[config.mk]
export PLATFORM = ihp-sg13g2
export DESIGN_NAME = rs_scheduler
export DESIGN_NICKNAME = d
export VERILOG_FILES = /design/src/rtl/rs_scheduler_pkg.sv /design/src/rtl/rs_scheduler_age.sv /design/src/rtl/rs_scheduler.sv
export SDC_FILE = /design/constraint.sdc
export NUM_CORES = 1
export LEC_CHECK = 0
export BUFFER_PORTS_ARGS = -buffer_cell sg13g2_buf_1
export CAP_MARGIN = 5
export CORE_UTILIZATION = 45
export CTS_CLUSTER_SIZE = 4
export DETAILED_ROUTE_END_ITERATION = 10
export PLACE_DENSITY = 0.69
export SLEW_MARGIN = 15
export SYNTH_ARGS = -nofsm -noshare
export SYNTH_HDL_FRONTEND = slang
export SYNTH_SLANG_ARGS = --single-unit
[constraint.sdc]
create_clock -name clk_in -period 5.1 [get_ports clk_in]
set_clock_uncertainty 0.1 [all_clocks]
set_input_delay 1.53 -clock clk_in [delete_from_list [all_inputs] [get_ports clk_in]]
set_output_delay 1.53 -clock clk_in [all_outputs]
set_load 0.01 [all_outputs]
[src/rtl/rs_scheduler_pkg.sv]
`default_nettype none
// ============================================================================
//  Module      : rs_scheduler_pkg
//  Description : Shared defines and helpers for the reservation-station
//                scheduler: slot count, ROB tag range, and small
//                combinational helpers (free-slot encoder, popcount, CDB
//                bypass of dispatched tags).
//  Revision    : 1.0 - initial release
// ============================================================================

`ifndef RS_DEFINES_SVH
`define RS_DEFINES_SVH
`define RS_SIZE   16
`define ROB_W     4
`define ROB_RANGE 3:0
`endif

package rs_scheduler_pkg;

    localparam int c_RS_SIZE = `RS_SIZE;
    localparam int c_IDX_W   = $clog2(`RS_SIZE);
    localparam int c_CNT_W   = $clog2(`RS_SIZE) + 1;

    // Lowest-index zero bit of v; returns 0 when v is all ones.
    function automatic logic [c_IDX_W-1:0] first_zero(input logic [c_RS_SIZE-1:0] v);
        logic [c_IDX_W-1:0] idx;
        idx = '0;
        for (int i = c_RS_SIZE - 1; i >= 0; i--) begin
            if (!v[i]) begin
                idx = c_IDX_W'(i);
            end
        end
        return idx;
    endfunction

    function automatic logic [c_CNT_W-1:0] popcount(input logic [c_RS_SIZE-1:0] v);
        logic [c_CNT_W-1:0] n;
        n = '0;
        for (int i = 0; i < c_RS_SIZE; i++) begin
            if (v[i]) begin
                n = n + c_CNT_W'(1);
            end
        end
        return n;
    endfunction

    // A source tag that is being broadcast in the dispatch cycle is already
    // resolved, so it is stored as "no dependency".
    function automatic logic [`ROB_RANGE] bypass_tag(
        input logic [`ROB_RANGE] tag,
        input logic              cdb_valid,
        input logic [`ROB_RANGE] cdb_tag
    );
        if (cdb_valid && (cdb_tag != '0) && (tag == cdb_tag)) begin
            return '0;
        end
        return tag;
    endfunction

endpackage

`default_nettype wire

[src/rtl/rs_scheduler_age.sv]
`default_nettype none
// ============================================================================
//  Module      : rs_age_matrix
//  Description : Age matrix for the reservation station plus oldest-ready
//                selection. r_older[i][j]=1 means slot i is older than j.
//  Ports       : clk, rst          - clock, synchronous active-high reset
//                i_alloc_en/_idx   - slot being allocated this edge
//                i_ready           - per-slot ready vector
//                o_sel_onehot/_idx - oldest ready slot
//                o_any_ready       - at least one slot ready
//  Revision    : 1.0 - initial release
// ============================================================================

module rs_age_matrix
    import rs_scheduler_pkg::*;
(
    input  logic                 clk,
    input  logic                 rst,
    input  logic                 i_alloc_en,
    input  logic [c_IDX_W-1:0]   i_alloc_idx,
    input  logic [c_RS_SIZE-1:0] i_ready,
    output logic [c_RS_SIZE-1:0] o_sel_onehot,
    output logic [c_IDX_W-1:0]   o_sel_idx,
    output logic                 o_any_ready
);

    logic [c_RS_SIZE-1:0] r_older [c_RS_SIZE];
    logic                 w_blocked;

    // A new allocation is younger than everything: its row is cleared and
    // every other slot becomes older than it. Relations between slots that
    // are both busy are therefore always consistent, so no flush clear is
    // needed.
    always_ff @(posedge clk) begin
        if (rst) begin
            for (int j = 0; j < c_RS_SIZE; j++) begin
                r_older[j] <= '0;
            end
        end else if (i_alloc_en) begin
            for (int j = 0; j < c_RS_SIZE; j++) begin
                if (c_IDX_W'(j) == i_alloc_idx) begin
                    r_older[j] <= '0;
                end else begin
                    r_older[j][i_alloc_idx] <= 1'b1;
                end
            end
        end
    end

    // A ready slot is selected when no other ready slot is older than it.
    always_comb begin
        o_sel_onehot = '0;
        w_blocked    = 1'b0;
        for (int i = 0; i < c_RS_SIZE; i++) begin
            w_blocked = 1'b0;
            for (int j = 0; j < c_RS_SIZE; j++) begin
                if ((j != i) && i_ready[j] && r_older[j][i]) begin
                    w_blocked = 1'b1;
                end
            end
            o_sel_onehot[i] = i_ready[i] && !w_blocked;
        end
    end

    always_comb begin
        o_sel_idx = '0;
        for (int i = 0; i < c_RS_SIZE; i++) begin
            if (o_sel_onehot[i]) begin
                o_sel_idx = o_sel_idx | c_IDX_W'(i);
            end
        end
    end

    assign o_any_ready = |i_ready;

endmodule

`default_nettype wire

[src/rtl/rs_scheduler.sv]
`default_nettype none
// ============================================================================
//  Module      : rs_scheduler
//  Description : Sequencing controller for a 16-entry reservation station.
//                Tracks busy/pending and Qj/Qk tags per slot, allocates the
//                lowest free slot, wakes entries from CDB broadcasts and
//                issues the oldest ready entry through a valid/ready port.
//  Ports       : clk_in, rst_in, rdy_in, flush - clock, sync reset, global
//                                                enable, flush
//                disp_*  - dispatch request/slot/handshake
//                cdb_*   - result broadcast
//                iss_*   - registered issue request, FU ready
//                count, full, one_left - occupancy
//  Revision    : 1.0 - initial release
// ============================================================================

module rs_scheduler
    import rs_scheduler_pkg::*;
(
    input  logic                  clk_in,
    input  logic                  rst_in,
    input  logic                  rdy_in,
    input  logic                  flush,
    input  logic                  disp_valid,
    input  logic [`ROB_RANGE]     disp_qj,
    input  logic [`ROB_RANGE]     disp_qk,
    output logic                  disp_ready,
    output logic [c_IDX_W-1:0]    disp_slot,
    input  logic                  cdb_valid,
    input  logic [`ROB_RANGE]     cdb_tag,
    output logic                  iss_valid,
    output logic [c_IDX_W-1:0]    iss_slot,
    input  logic                  iss_ready,
    output logic [c_CNT_W-1:0]    count,
    output logic                  full,
    output logic                  one_left
);

    logic [c_RS_SIZE-1:0] r_busy;
    logic [c_RS_SIZE-1:0] r_pending;
    logic [`ROB_RANGE]    r_qj [c_RS_SIZE];
    logic [`ROB_RANGE]    r_qk [c_RS_SIZE];
    logic                 r_iss_valid;
    logic [c_IDX_W-1:0]   r_iss_slot;

    logic [c_RS_SIZE-1:0] w_ready;
    logic [c_RS_SIZE-1:0] w_sel_onehot;
    logic [c_IDX_W-1:0]   w_sel_idx;
    logic                 w_any_ready;
    logic                 w_wake;
    logic                 w_fire;
    logic                 w_iss_load;
    logic                 w_release;

    always_comb begin
        w_ready = '0;
        for (int i = 0; i < c_RS_SIZE; i++) begin
            w_ready[i] = r_busy[i] && !r_pending[i] && (r_qj[i] == '0) && (r_qk[i] == '0);
        end
    end

    assign count      = popcount(r_busy);
    assign full       = (count == c_CNT_W'(c_RS_SIZE));
    assign one_left   = (count == c_CNT_W'(c_RS_SIZE - 1));
    assign disp_slot  = first_zero(r_busy);
    assign disp_ready = !rst_in && !flush && !full;

    assign w_wake     = cdb_valid && (cdb_tag != '0);
    assign w_fire     = disp_valid && disp_ready && rdy_in;
    // Flush wins over issue: neither the load nor the release happens.
    assign w_iss_load = rdy_in && !flush && (!r_iss_valid || iss_ready);
    assign w_release  = rdy_in && !flush && r_iss_valid && iss_ready;

    assign iss_valid  = r_iss_valid;
    assign iss_slot   = r_iss_slot;

    rs_age_matrix u_age (
        .clk          (clk_in),
        .rst          (rst_in),
        .i_alloc_en   (w_fire),
        .i_alloc_idx  (disp_slot),
        .i_ready      (w_ready),
        .o_sel_onehot (w_sel_onehot),
        .o_sel_idx    (w_sel_idx),
        .o_any_ready  (w_any_ready)
    );

    // Slot state. An allocated slot is free, so it can never be the selected
    // or released slot in the same cycle; a released slot is pending, so it
    // is never reselected.
    always_ff @(posedge clk_in) begin
        if (rst_in) begin
            r_busy    <= '0;
            r_pending <= '0;
            for (int i = 0; i < c_RS_SIZE; i++) begin
                r_qj[i] <= '0;
                r_qk[i] <= '0;
            end
        end else if (rdy_in) begin
            if (flush) begin
                r_busy    <= '0;
                r_pending <= '0;
            end else begin
                for (int i = 0; i < c_RS_SIZE; i++) begin
                    if (w_wake && r_busy[i] && (r_qj[i] == cdb_tag)) begin
                        r_qj[i] <= '0;
                    end
                    if (w_wake && r_busy[i] && (r_qk[i] == cdb_tag)) begin
                        r_qk[i] <= '0;
                    end
                    if (w_fire && (disp_slot == c_IDX_W'(i))) begin
                        r_busy[i]    <= 1'b1;
                        r_pending[i] <= 1'b0;
                        r_qj[i]      <= bypass_tag(disp_qj, cdb_valid, cdb_tag);
                        r_qk[i]      <= bypass_tag(disp_qk, cdb_valid, cdb_tag);
                    end
                    if (w_iss_load && w_sel_onehot[i]) begin
                        r_pending[i] <= 1'b1;
                    end
                    if (w_release && (r_iss_slot == c_IDX_W'(i))) begin
                        r_busy[i]    <= 1'b0;
                        r_pending[i] <= 1'b0;
                    end
                end
            end
        end
    end

    // Issue register: holds while the FU stalls, reloads otherwise.
    always_ff @(posedge clk_in) begin
        if (rst_in) begin
            r_iss_valid <= 1'b0;
            r_iss_slot  <= '0;
        end else if (rdy_in) begin
            if (flush) begin
                r_iss_valid <= 1'b0;
            end else if (w_iss_load) begin
                r_iss_valid <= w_any_ready;
                if (w_any_ready) begin
                    r_iss_slot <= w_sel_idx;
                end
            end
        end
    end

endmodule

`default_nettype wire

; After elaboration in Yosys (flattened, before gate mapping)
; Memory sizes are Yosys's and may differ from the RTL's.
; Cells that the tools add are included.
[classes]
magnitude_cmp = 2
reduce_logical = 552
n_eq_ne = 81
bitwise = 337
n_addsub = 15
mux = 1371
[op_table]
columns = cell, count
row1 = 1-bit two-way mux, 1065
row2 = 4-bit two-way mux, 250
row3 = 16-bit two-way mux, 34
row4 = 1-bit logical AND, 412
row5 = 1-bit OR, 336
row6 = 4-bit equality test, 34
row7 = 4-bit zero test, 34
row8 = "5-bit by 1-bit adder with 5-bit output, second input constant", 15
row9 = 5-bit two-way mux, 15
row10 = 4-bit nonzero test, 17
row11 = 2-bit AND reduction, 33
row12 = "4-bit equality test, second input constant", 16
row13 = 3-bit nonzero test, 16
row14 = 1-bit zero test, 36
row15 = "4-bit by 3-bit equality test with 1-bit output, second input constant", 8
row16 = "4-bit equality test, first input constant", 8
row17 = "3-bit by 4-bit equality test with 1-bit output, first input constant", 4
row18 = "4-bit by 2-bit equality test with 1-bit output, second input constant", 4
row19 = 16-bit OR reduction, 1
row20 = 3-bit two-way mux, 4
row21 = "2-bit by 4-bit equality test with 1-bit output, first input constant", 2
row22 = "4-bit by 1-bit equality test with 1-bit output, second input constant", 2
row23 = "5-bit by 4-bit equality test with 1-bit output, second input constant", 1
row24 = "5-bit equality test, second input constant", 1
row25 = 9 further kinds, 10
[word_totals]
reg_bits = 37
out_inout_bits = 17
ram_bits = 384
word_cells = 2395
in_bits = 19
memories = 3
[mem_list]
columns = name, depth, word_bits, rd, rd_clocked_by_memory_dff, wr, line
row1 = u_age.r_older, 16, 16, 16, 0, 16, rs_scheduler_age.sv:27  ; logic [c_RS_SIZE-1:0] r_older [c_RS_SIZE];
row2 = r_qj, 16, 4, 16, 0, 16, rs_scheduler.sv:41  ; logic [`ROB_RANGE] r_qj [c_RS_SIZE];
row3 = r_qk, 16, 4, 16, 0, 16, rs_scheduler.sv:42  ; logic [`ROB_RANGE] r_qk [c_RS_SIZE];

; Logic depth before layout (Yosys ltp)
; Gate-level depths: netlist of run 1.
[depth]
word_depth = 47
depth_mapped = 18

; By module
; Synthesis of run 1 repeated with hierarchy kept, for this count alone.
[unflattened]
hier_cells = 2166
hier_area_um2 = 37702.3
[modules_own_cells]
columns = module, seq_area_each_um2, cells_each, area_each_um2, instances
row1 = rs_scheduler, 8083.2, 1289, 19230.6, 1
row2 = rs_age_matrix, 11757.3, 877, 18471.8, 1

; Worst setup path before layout of run 1
; Ideal clock, no wire load.
[synth_path]
path_kind = register -> output
startpoint = register r_busy[3]
endpoint = output count[4]
stages_incl_launch_ff = 17
arrival_time_ns = 2.090
setup_slack_ns = 1.380
path_buffers = 6
path_cell_list = dfrbpq_1 buf_16 xor2_1 xor2_1 buf_8 mux2_2 and3_2 buf_2 or3_1 a21o_1 buf_4 a221oi_1 nor4_2 or4_1 buf_4 inv_1 buf_1
[synth_between]
elab_chain_len = 25
[synth_lines]
columns = element, line
row1 = from (decl), rs_scheduler.sv:39  ; logic [c_RS_SIZE-1:0] r_busy;
row2 = from (signal assigned), rs_scheduler.sv:93  ; r_busy <= '0;
row3 = from (signal assigned), rs_scheduler.sv:101  ; r_busy <= '0;
row4 = "from (signal, indexed assignment)", rs_scheduler.sv:112  ; r_busy[i] <= 1'b1;
row5 = 5-bit two-way mux (*), rs_scheduler_pkg.sv:40  ; if (v[i]) begin
row6 = 5-bit by 1-bit adder with 5-bit output, rs_scheduler_pkg.sv:41  ; n = n + c_CNT_W'(1);
row7 = 5-bit two-way mux (*), rs_scheduler_pkg.sv:40
row8 = 5-bit by 1-bit adder with 5-bit output, rs_scheduler_pkg.sv:41
row9 = 5-bit two-way mux (*), rs_scheduler_pkg.sv:40
row10 = 5-bit by 1-bit adder with 5-bit output, rs_scheduler_pkg.sv:41
row11 = 5-bit two-way mux (*), rs_scheduler_pkg.sv:40
row12 = 5-bit by 1-bit adder with 5-bit output, rs_scheduler_pkg.sv:41
row13 = (+9 left out), --
row14 = 5-bit by 1-bit adder with 5-bit output, rs_scheduler_pkg.sv:41
row15 = 5-bit two-way mux (*), rs_scheduler_pkg.sv:40
row16 = 5-bit by 1-bit adder with 5-bit output, rs_scheduler_pkg.sv:41
row17 = 5-bit two-way mux (*), rs_scheduler_pkg.sv:40
row18 = 5-bit by 1-bit adder with 5-bit output, rs_scheduler_pkg.sv:41
row19 = 5-bit two-way mux (*), rs_scheduler_pkg.sv:40
row20 = 5-bit by 1-bit adder with 5-bit output, rs_scheduler_pkg.sv:41
row21 = 5-bit two-way mux (*), rs_scheduler_pkg.sv:40
row22 = to (decl), rs_scheduler.sv:34  ; output logic [c_CNT_W-1:0] count,
; Mark *: on every way between the ends. The rest lies on a longest branch, timed or not.

; Worst setup path in the final report of run 1
[layout_path]
startpoint = register r_busy[1]
endpoint = output disp_ready
[layout_between]
elab_chain_len = 32
[layout_lines]
columns = element, line
row1 = 5-bit two-way mux (*), rs_scheduler_pkg.sv:40
row2 = 5-bit by 1-bit adder with 5-bit output, rs_scheduler_pkg.sv:41
row3 = 5-bit two-way mux (*), rs_scheduler_pkg.sv:40
row4 = 5-bit by 1-bit adder with 5-bit output, rs_scheduler_pkg.sv:41
row5 = 5-bit two-way mux (*), rs_scheduler_pkg.sv:40
row6 = 5-bit by 1-bit adder with 5-bit output, rs_scheduler_pkg.sv:41
row7 = 5-bit two-way mux (*), rs_scheduler_pkg.sv:40
row8 = 5-bit by 1-bit adder with 5-bit output, rs_scheduler_pkg.sv:41
row9 = (+16 left out), --
row10 = 5-bit two-way mux (*), rs_scheduler_pkg.sv:40
row11 = 5-bit by 1-bit adder with 5-bit output, rs_scheduler_pkg.sv:41
row12 = 5-bit two-way mux (*), rs_scheduler_pkg.sv:40
row13 = 5-bit by 1-bit adder with 5-bit output, rs_scheduler_pkg.sv:41
row14 = 5-bit two-way mux (*), rs_scheduler_pkg.sv:40
row15 = 5-bit equality test (*), rs_scheduler.sv:63  ; assign full = (count == c_CNT_W'(c_RS_SIZE));
row16 = 1-bit zero test (*), rs_scheduler.sv:66  ; assign disp_ready = !rst_in && !flush && !full;
row17 = 1-bit logical AND (*), rs_scheduler.sv:66
row18 = to (decl), rs_scheduler.sv:27  ; output logic disp_ready,
; Marked as above.

==> flow_results.xml, run 1 <==
<?xml version="1.0" encoding="UTF-8"?>
<metrics>
  <group name="run_status">
    <metric name="status" unit="">finished, violations left</metric>
    <metric name="violations" unit="">max-fanout violations</metric>
  </group>
  <group name="placement">
    <metric name="place_worst_setup_slack" unit="ps">682</metric>
    <metric name="dp_cells" unit="">2473</metric>
    <metric name="place.port_buffers" unit="">35</metric>
    <metric name="placed_area" unit="sq um">39600</metric>
    <metric name="dp_hpwl" unit="mm">64.4</metric>
    <metric name="gpl.final_weighted_congestion" unit="">0.487</metric>
  </group>
  <group name="floorplan">
    <metric name="fp-row-count" unit="">75</metric>
    <metric name="floorplan.die.width" unit="um">322</metric>
    <metric name="top_level_ports" unit="">36</metric>
    <metric name="tap_cells" unit="">0</metric>
    <metric name="area_enclosed_by_the_die_boundary" unit="sq um">103000</metric>
    <metric name="fp.coreArea" unit="sq um">81100</metric>
    <metric name="start_util" unit="">0.456</metric>
    <metric name="dieHeight" unit="um">322</metric>
  </group>
  <group name="timing">
    <metric name="max_fanout_violation_count" unit="">1</metric>
    <metric name="setup_total_negative_slack" unit="ps">0</metric>
    <metric name="max_freq" unit="GHz">0.211</metric>
    <metric name="final.setup.worst_slack" unit="ps">351</metric>
    <metric name="finalHoldViolCount" unit="">0</metric>
    <metric name="report.final.slew_viol_count" unit="">0</metric>
    <metric name="slew_at_the_pin_with_the_worst_max_slew_slack" unit="ps">1590</metric>
    <metric name="layout_worst_path_cycle_share" unit="">0.931</metric>
    <metric name="setup_viol_count_final" unit="">0</metric>
    <metric name="period_minus_slack" unit="ps">4750</metric>
    <metric name="maxSlewHeadroom" unit="">0.365</metric>
    <metric name="holdWs" unit="ps">196</metric>
  </group>
  <group name="clock_tree">
    <metric name="worst_setup_hold_path_clk_slew" unit="ps">20</metric>
    <metric name="clk_path_buf_depth" unit="">3</metric>
    <metric name="cts_resized" unit="">0</metric>
    <metric name="cts_hold_buffers" unit="">0</metric>
    <metric name="cts_inserted_buffers" unit="">119</metric>
    <metric name="clock_tree_from_tritoncts" unit="">done</metric>
    <metric name="root_buffer" unit="">sg13g2_buf_16</metric>
    <metric name="cts_sinks" unit="">405</metric>
    <metric name="cts_max_level" unit="">4</metric>
    <metric name="post_cts.repair.setup_buffers" unit="">0</metric>
    <metric name="clk_latency" unit="ps">360</metric>
  </group>
  <group name="worst_setup_path">
    <metric name="worstPathArrival" unit="ps">3120</metric>
    <metric name="critical_path.max_fanout" unit="">7</metric>
    <metric name="crit_start" unit="">r_busy[1]$_SDFFE_PP0P_</metric>
    <metric name="worst-setup-path-type" unit="">flip-flop to output port</metric>
    <metric name="r2r-start" unit="">r_busy[7]$_SDFFE_PP0P_</metric>
    <metric name="worstPathCellList" unit="">buf_1 -&gt; buf_1 -&gt; and2_1 -&gt; mux2_1 -&gt; a221oi_1 -&gt; a22oi_1 -&gt; buf_1 -&gt; mux2_1 -&gt; o21ai_1 -&gt; a21oi_1 -&gt; nor4_2 -&gt; or4_1 -&gt; inv_1 -&gt; nor3_1 -&gt; buf_1</metric>
    <metric name="crit_path_start_kind" unit="">flip-flop</metric>
    <metric name="cp_top_family" unit="">buffers and inverters</metric>
    <metric name="critPathBufInv" unit="">5</metric>
    <metric name="endpoint_kind" unit="">output port</metric>
    <metric name="crit_cells" unit="">15</metric>
    <metric name="worst_ep_required_time" unit="ps">3470</metric>
    <metric name="crit_top_cell" unit="">sg13g2_buf_1</metric>
    <metric name="critical_path.slowest_cell" unit="">sg13g2_dfrbpq_1</metric>
    <metric name="reg2regPathDepth" unit="">13</metric>
    <metric name="crit_path_max_incr_delay" unit="ps">250</metric>
  </group>
  <group name="logic_synthesis">
    <metric name="postSynthAreaPerCell" unit="sq um">17.9</metric>
    <metric name="synth_area" unit="sq um">37000</metric>
    <metric name="synthDistinctLibCells" unit="">36</metric>
    <metric name="seq_area_frac_synth" unit="">0.537</metric>
    <metric name="ys_ff_latch" unit="">405</metric>
    <metric name="ys_warn_count" unit="">1</metric>
    <metric name="synth_cells" unit="">2062</metric>
  </group>
  <group name="drt">
    <metric name="detail_route.wl_per_cell" unit="um">33.3</metric>
    <metric name="ant_nets" unit="">0</metric>
    <metric name="routed-via-count" unit="">17000</metric>
    <metric name="drc_errors" unit="">0</metric>
    <metric name="drt-pass1-iter-count" unit="">5</metric>
    <metric name="detail_route.iter0.violations" unit="">1268</metric>
    <metric name="routed_via_density" unit="">6.50</metric>
    <metric name="wl" unit="mm">86.8</metric>
  </group>
  <group name="global_routing">
    <metric name="grt_max_degree" unit="">17</metric>
    <metric name="grt.overflow.total" unit="">0</metric>
    <metric name="grt_pass1_vias" unit="">17100</metric>
    <metric name="grtUsagemetal2" unit="">0.261</metric>
    <metric name="grt_util_metal3" unit="">0.175</metric>
    <metric name="grt_usage" unit="">0.110</metric>
    <metric name="grt.busiest_layer" unit="">Metal2</metric>
    <metric name="grtUsagemetal4" unit="">0.0127</metric>
    <metric name="grt_antenna_before_repair" unit="">1</metric>
    <metric name="first_pass_grt_wire_length" unit="mm">130</metric>
  </group>
  <group name="finish">
    <metric name="num-nets-final" unit="">2619</metric>
    <metric name="final_layout_size_suffix_gt1_frac" unit="">0.0540</metric>
    <metric name="final_cell_mix" unit="">sg13g2_dfrbpq_1 (405), sg13g2_tiehi (405), sg13g2_a21o_1 (244)</metric>
    <metric name="area_delta_synth_final" unit="%">23.2</metric>
    <metric name="finish.utilization" unit="">0.561</metric>
    <metric name="final_cell_count_no_fill" unit="">2611</metric>
    <metric name="final_area" unit="sq um">45500</metric>
  </group>
  <group name="power">
    <metric name="p_leak" unit="nW">2540</metric>
    <metric name="total_power" unit="mW">9.51</metric>
    <metric name="power_density_over_the_cells" unit="nW/um^2">209</metric>
    <metric name="ir_worst_vdd" unit="uV">3710</metric>
  </group>
  <group name="run">
    <metric name="drv.max_cap_violation_count" unit="">0</metric>
  </group>
  <group name="min_path">
    <metric name="hold_start" unit="">r_pending[5]$_SDFFE_PP0P_</metric>
    <metric name="min_delay_path_depth" unit="">2</metric>
    <metric name="worstHoldPathType" unit="">flip-flop to flip-flop</metric>
  </group>
</metrics>
synth_stat cells, drive strengths merged:
| cell type | n | area (sq um) |
|---|---|---|
| or3 | 6 | 76.2 |
| xnor2 | 21 | 305 |
| a21o | 245 | 3110 |
| buf | 218 | 1910 |
| xor2 | 138 | 2000 |
| a21oi | 81 | 740 |
| a221oi | 8 | 116 |
| or4 | 33 | 479 |
| nand3b | 3 | 38.1 |
| tiehi | 1 | 7.26 |
| nand2 | 140 | 1020 |
| dfrbpq | 405 | 19800 |
| nand3 | 131 | 1190 |
| and3 | 11 | 140 |
| nor4 | 67 | 740 |
| mux2 | 20 | 367 |
| nor3 | 43 | 390 |
| nor2 | 54 | 392 |
| and2 | 54 | 490 |
| a22oi | 139 | 1510 |
| or2 | 9 | 81.6 |
| nor2b | 11 | 99.8 |
| nand4 | 27 | 294 |
| inv | 47 | 256 |
| o21ai | 131 | 1190 |
| nand2b | 19 | 172 |
area by class of cell:
class,count,area [sq um]
fill,4218,35600
sequential,405,19800
multi-input combinational,1391,14900
clock buffer,129,5850
tie,405,2940
timing repair buffer,231,1680
inverter,47,256
clock inverter,2,12.7
antenna,1,5.44
path summary, 6_finish.rpt:
path / to / slack (ps)
setup / recovery: disp_ready / 350
hold / removal: r_pending[5]$_SDFFE_PP0P_ / 200
hold reg to reg: r_pending[5]$_SDFFE_PP0P_ / 200
setup reg to reg: iss_slot[3]$_SDFFE_PP0P_ / 1640
power by group:
part	internal (mW)	switching, mW
registers	4.32	0.00421
logic	0.0485	0.158
clock network	3.65	1.33
total	8.02	1.49
tightest hold or removal path, cell delays in order (launching register included):
cell and delay (ps):
sg13g2_dfrbpq_1 170, sg13g2_nand2_1 40, sg13g2_o21ai_1 50
state kept, by name, indices dropped and copies added, names as in the netlist:
| register | flops |
|---|---|
| iss_slot | 4 |
| r_pending | 16 |
| r_busy | 16 |
| iss_valid | 1 |
| u_age.r_older | 240 |
| r_qj | 64 |
| r_qk | 64 |
metal layers:
layer   wire length, um  vias up  share of wire
Metal1                -     8316              -
Metal2            43400     8041           0.50
Metal3            38000      588           0.44
Metal4             5130       18          0.059
Metal5              284        -         0.0033
cells by family after synthesis:
kind of cell | count (synthesis) | synth area share
other cells | 1 | 0.000196
flops | 405 | 0.537
compound gates | 604 | 0.180
buf+inv | 265 | 0.0587
mux | 20 | 0.00992
simple gates | 608 | 0.152
xor+xnor | 159 | 0.0624
No activity file was read; power rests on OpenSTA's default activity.
==> inputs of run 2 (changes only) <==
==> constraint.sdc (replaced) <==
create_clock -name clk_in -period 4.75 [get_ports clk_in]
set_clock_uncertainty 0.1 [all_clocks]
set_input_delay 1.425 -clock clk_in [delete_from_list [all_inputs] [get_ports clk_in]]
set_output_delay 1.425 -clock clk_in [all_outputs]
set_load 0.01 [all_outputs]
==> run 2 against run 1 <==
Net effect: the flow still finishes with violations (max-fanout violations); cell count increased by 0.73%; worst setup slack got worse by 220 ps; die area unchanged; clock-buffer cell count unchanged; first-iteration DRC count increased by 1.1%; highest routed layer unchanged.
==> flow_results.xml, run 2 (synthesis gave the netlist of run 1 again) <==
<?xml version="1.0" encoding="UTF-8"?>
<metrics>
  <group name="run_status">
    <metric name="status" unit="">finished, violations left</metric>
    <metric name="violations" unit="">max-fanout violations</metric>
  </group>
  <group name="power">
    <metric name="power_density_over_the_cells" unit="nW/um^2">224</metric>
    <metric name="total_power" unit="mW">10.2</metric>
    <metric name="p_leak" unit="nW">2540</metric>
    <metric name="ir_worst_vdd" unit="uV">4640</metric>
  </group>
  <group name="clock_tree">
    <metric name="cts_hold_buffers" unit="">0</metric>
    <metric name="worst_setup_hold_path_clk_slew" unit="ps">20</metric>
    <metric name="cts_max_level" unit="">4</metric>
    <metric name="cts_inserted_buffers" unit="">119</metric>
    <metric name="root_buffer" unit="">sg13g2_buf_16</metric>
    <metric name="clk_latency" unit="ps">340</metric>
    <metric name="clk_path_buf_depth" unit="">3</metric>
    <metric name="clock_tree_from_tritoncts" unit="">done</metric>
    <metric name="cts_sinks" unit="">405</metric>
  </group>
  <group name="floorplan">
    <metric name="dieHeight" unit="um">322</metric>
    <metric name="fp.coreArea" unit="sq um">81100</metric>
    <metric name="area_enclosed_by_the_die_boundary" unit="sq um">103000</metric>
    <metric name="fp-row-count" unit="">75</metric>
    <metric name="start_util" unit="">0.456</metric>
    <metric name="tap_cells" unit="">0</metric>
    <metric name="floorplan.die.width" unit="um">322</metric>
    <metric name="top_level_ports" unit="">36</metric>
  </group>
  <group name="drt">
    <metric name="wl" unit="mm">87.2</metric>
    <metric name="ant_nets" unit="">0</metric>
    <metric name="metal3_length" unit="mm">38.7</metric>
    <metric name="route.metal4.wl" unit="mm">4.52</metric>
    <metric name="detail_route.iter0.violations" unit="">1282</metric>
    <metric name="routed-via-count" unit="">17300</metric>
    <metric name="drt-metal2-wl" unit="mm">43.8</metric>
    <metric name="routed_via_density" unit="">6.57</metric>
    <metric name="drc_errors" unit="">0</metric>
    <metric name="detail_route.wl_per_cell" unit="um">33.2</metric>
    <metric name="drt-pass1-iter-count" unit="">5</metric>
  </group>
  <group name="timing">
    <metric name="setup_total_negative_slack" unit="ps">0</metric>
    <metric name="layout_worst_path_cycle_share" unit="">0.972</metric>
    <metric name="maxSlewHeadroom" unit="">0.623</metric>
    <metric name="slew_at_the_pin_with_the_worst_max_slew_slack" unit="ps">945</metric>
    <metric name="setup_viol_count_final" unit="">0</metric>
    <metric name="period_minus_slack" unit="ps">4620</metric>
    <metric name="max_freq" unit="GHz">0.217</metric>
    <metric name="finalHoldViolCount" unit="">0</metric>
    <metric name="report.final.slew_viol_count" unit="">0</metric>
    <metric name="max_fanout_violation_count" unit="">1</metric>
  </group>
  <group name="finish">
    <metric name="largest-register" unit="">u_age.r_older</metric>
    <metric name="largest_register_ff_count" unit="">240</metric>
    <metric name="final_area" unit="sq um">45700</metric>
    <metric name="reg.largest.list" unit="">u_age.r_older (240), r_qj (64), r_qk (64)</metric>
    <metric name="fill_cells" unit="">4150</metric>
    <metric name="final_cell_count_no_fill" unit="">2630</metric>
    <metric name="multi_input_comb_area" unit="sq um">15000</metric>
    <metric name="final_layout_size_suffix_gt1_frac" unit="">0.0548</metric>
    <metric name="register_area" unit="sq um">19800</metric>
    <metric name="area_delta_synth_final" unit="%">23.6</metric>
    <metric name="num-nets-final" unit="">2639</metric>
    <metric name="antenna-diode-count" unit="">0</metric>
    <metric name="final_cell_mix" unit="">sg13g2_dfrbpq_1 (405), sg13g2_tiehi (405), sg13g2_buf_1 (246)</metric>
  </group>
  <group name="global_routing">
    <metric name="grt_max_degree" unit="">17</metric>
    <metric name="grt_antenna_before_repair" unit="">0</metric>
    <metric name="grt_pass1_vias" unit="">17200</metric>
    <metric name="first_pass_grt_wire_length" unit="mm">130</metric>
    <metric name="grt.overflow.total" unit="">0</metric>
    <metric name="grt_usage" unit="">0.109</metric>
  </group>
  <group name="worst_setup_path">
    <metric name="worst-setup-path-type" unit="">flip-flop to output port</metric>
    <metric name="critical_path.max_fanout" unit="">6</metric>
    <metric name="endpoint_kind" unit="">output port</metric>
    <metric name="r2r-start" unit="">r_busy[5]$_SDFFE_PP0P_</metric>
    <metric name="crit_path_start_kind" unit="">flip-flop</metric>
    <metric name="crit_start" unit="">r_busy[5]$_SDFFE_PP0P_</metric>
    <metric name="worst_ep_required_time" unit="ps">3220</metric>
    <metric name="worstPathArrival" unit="ps">3090</metric>
  </group>
  <group name="placement">
    <metric name="dp_hpwl" unit="mm">64.0</metric>
    <metric name="dp_cells" unit="">2486</metric>
    <metric name="gpl.final_weighted_congestion" unit="">0.476</metric>
    <metric name="placed_area" unit="sq um">39700</metric>
    <metric name="place.port_buffers" unit="">35</metric>
  </group>
  <group name="run">
    <metric name="drv.max_cap_violation_count" unit="">0</metric>
  </group>
  <group name="min_path">
    <metric name="worstHoldPathType" unit="">flip-flop to flip-flop</metric>
    <metric name="hold_start" unit="">r_pending[5]$_SDFFE_PP0P_</metric>
  </group>
</metrics>
==> run 2: cell types whose count changed in the layout (fill, tap and decap cells not counted), sizes merged <==
cell | before | now
buf | 360 | 380
antennanp | 1 | 0
==> run 2: final cells by class <==
| cell class | count | share of cell area |
|---|---|---|
| Tie cell | 405 | 0.0643 |
| Sequential cell | 405 | 0.434 |
| Timing Repair Buffer | 251 | 0.0401 |
| Inverter | 47 | 0.00560 |
| Multi-Input combinational cell | 1391 | 0.327 |
| Clock inverter | 2 | 0.000278 |
| Clock buffer | 129 | 0.128 |
==> run 2: worst paths after layout <==
path                                             to  slack, ps  depth (start not counted)
hold reg to reg           r_pending[5]$_SDFFE_PP0P_        200                          2
setup reg to reg  u_age.r_older[0][3]$_SDFFCE_PN0P_       1370                         16
setup / recovery                         disp_ready        130                         15
hold / removal            r_pending[5]$_SDFFE_PP0P_        200                          2
==> run 2: power by group <==
| part | switching, mW | internal, mW |
|---|---|---|
| clock network | 1.42 | 3.92 |
| registers | 0.00464 | 4.64 |
| logic | 0.174 | 0.0530 |
| total | 1.60 | 8.62 |
==> run 2: critical path: stages (launching register included) <==
cell and delay, ps:
sg13g2_dfrbpq_1 200, sg13g2_buf_1 150, sg13g2_xnor2_1 160, sg13g2_xor2_1 240, sg13g2_buf_1 210, sg13g2_mux2_1 250, sg13g2_nand3_1 80, sg13g2_nand4_1 220
sg13g2_buf_1 130, sg13g2_xor2_1 110, sg13g2_buf_2 130, sg13g2_xnor2_1 150, sg13g2_or4_1 210, sg13g2_inv_1 170, sg13g2_nor3_2 180, sg13g2_buf_1 140
==> run 2: what timing repair did <==
action	in CTS	in global routing
endpoints found under the setup margin	1	2
setup buffers	0	13
gates resized for setup	1	1
pin swaps	0	4
==> run 2: routing by layer <==
layer,vias to the layer above,part of all wire,GRT usage
Metal1,8353,-,-
Metal2,8193,0.50,0.269
Metal3,710,0.44,0.176
Metal4,24,0.052,0.00111
Metal5,-,0.0014,0
==> run 2: metrics by stage <==
| stage | utilization | hold WS (ps) | setup WS [ps] |
|---|---|---|---|
| after floorplan | - | 163 | 1130 |
| after global placement | 0.490 | 194 | 491 |
| after detailed placement | 0.490 | 194 | 391 |
| after CTS | 0.562 | 201 | 105 |
| after global routing | 0.563 | 212 | -39.3 |
| final | 0.563 | 197 | 135 |
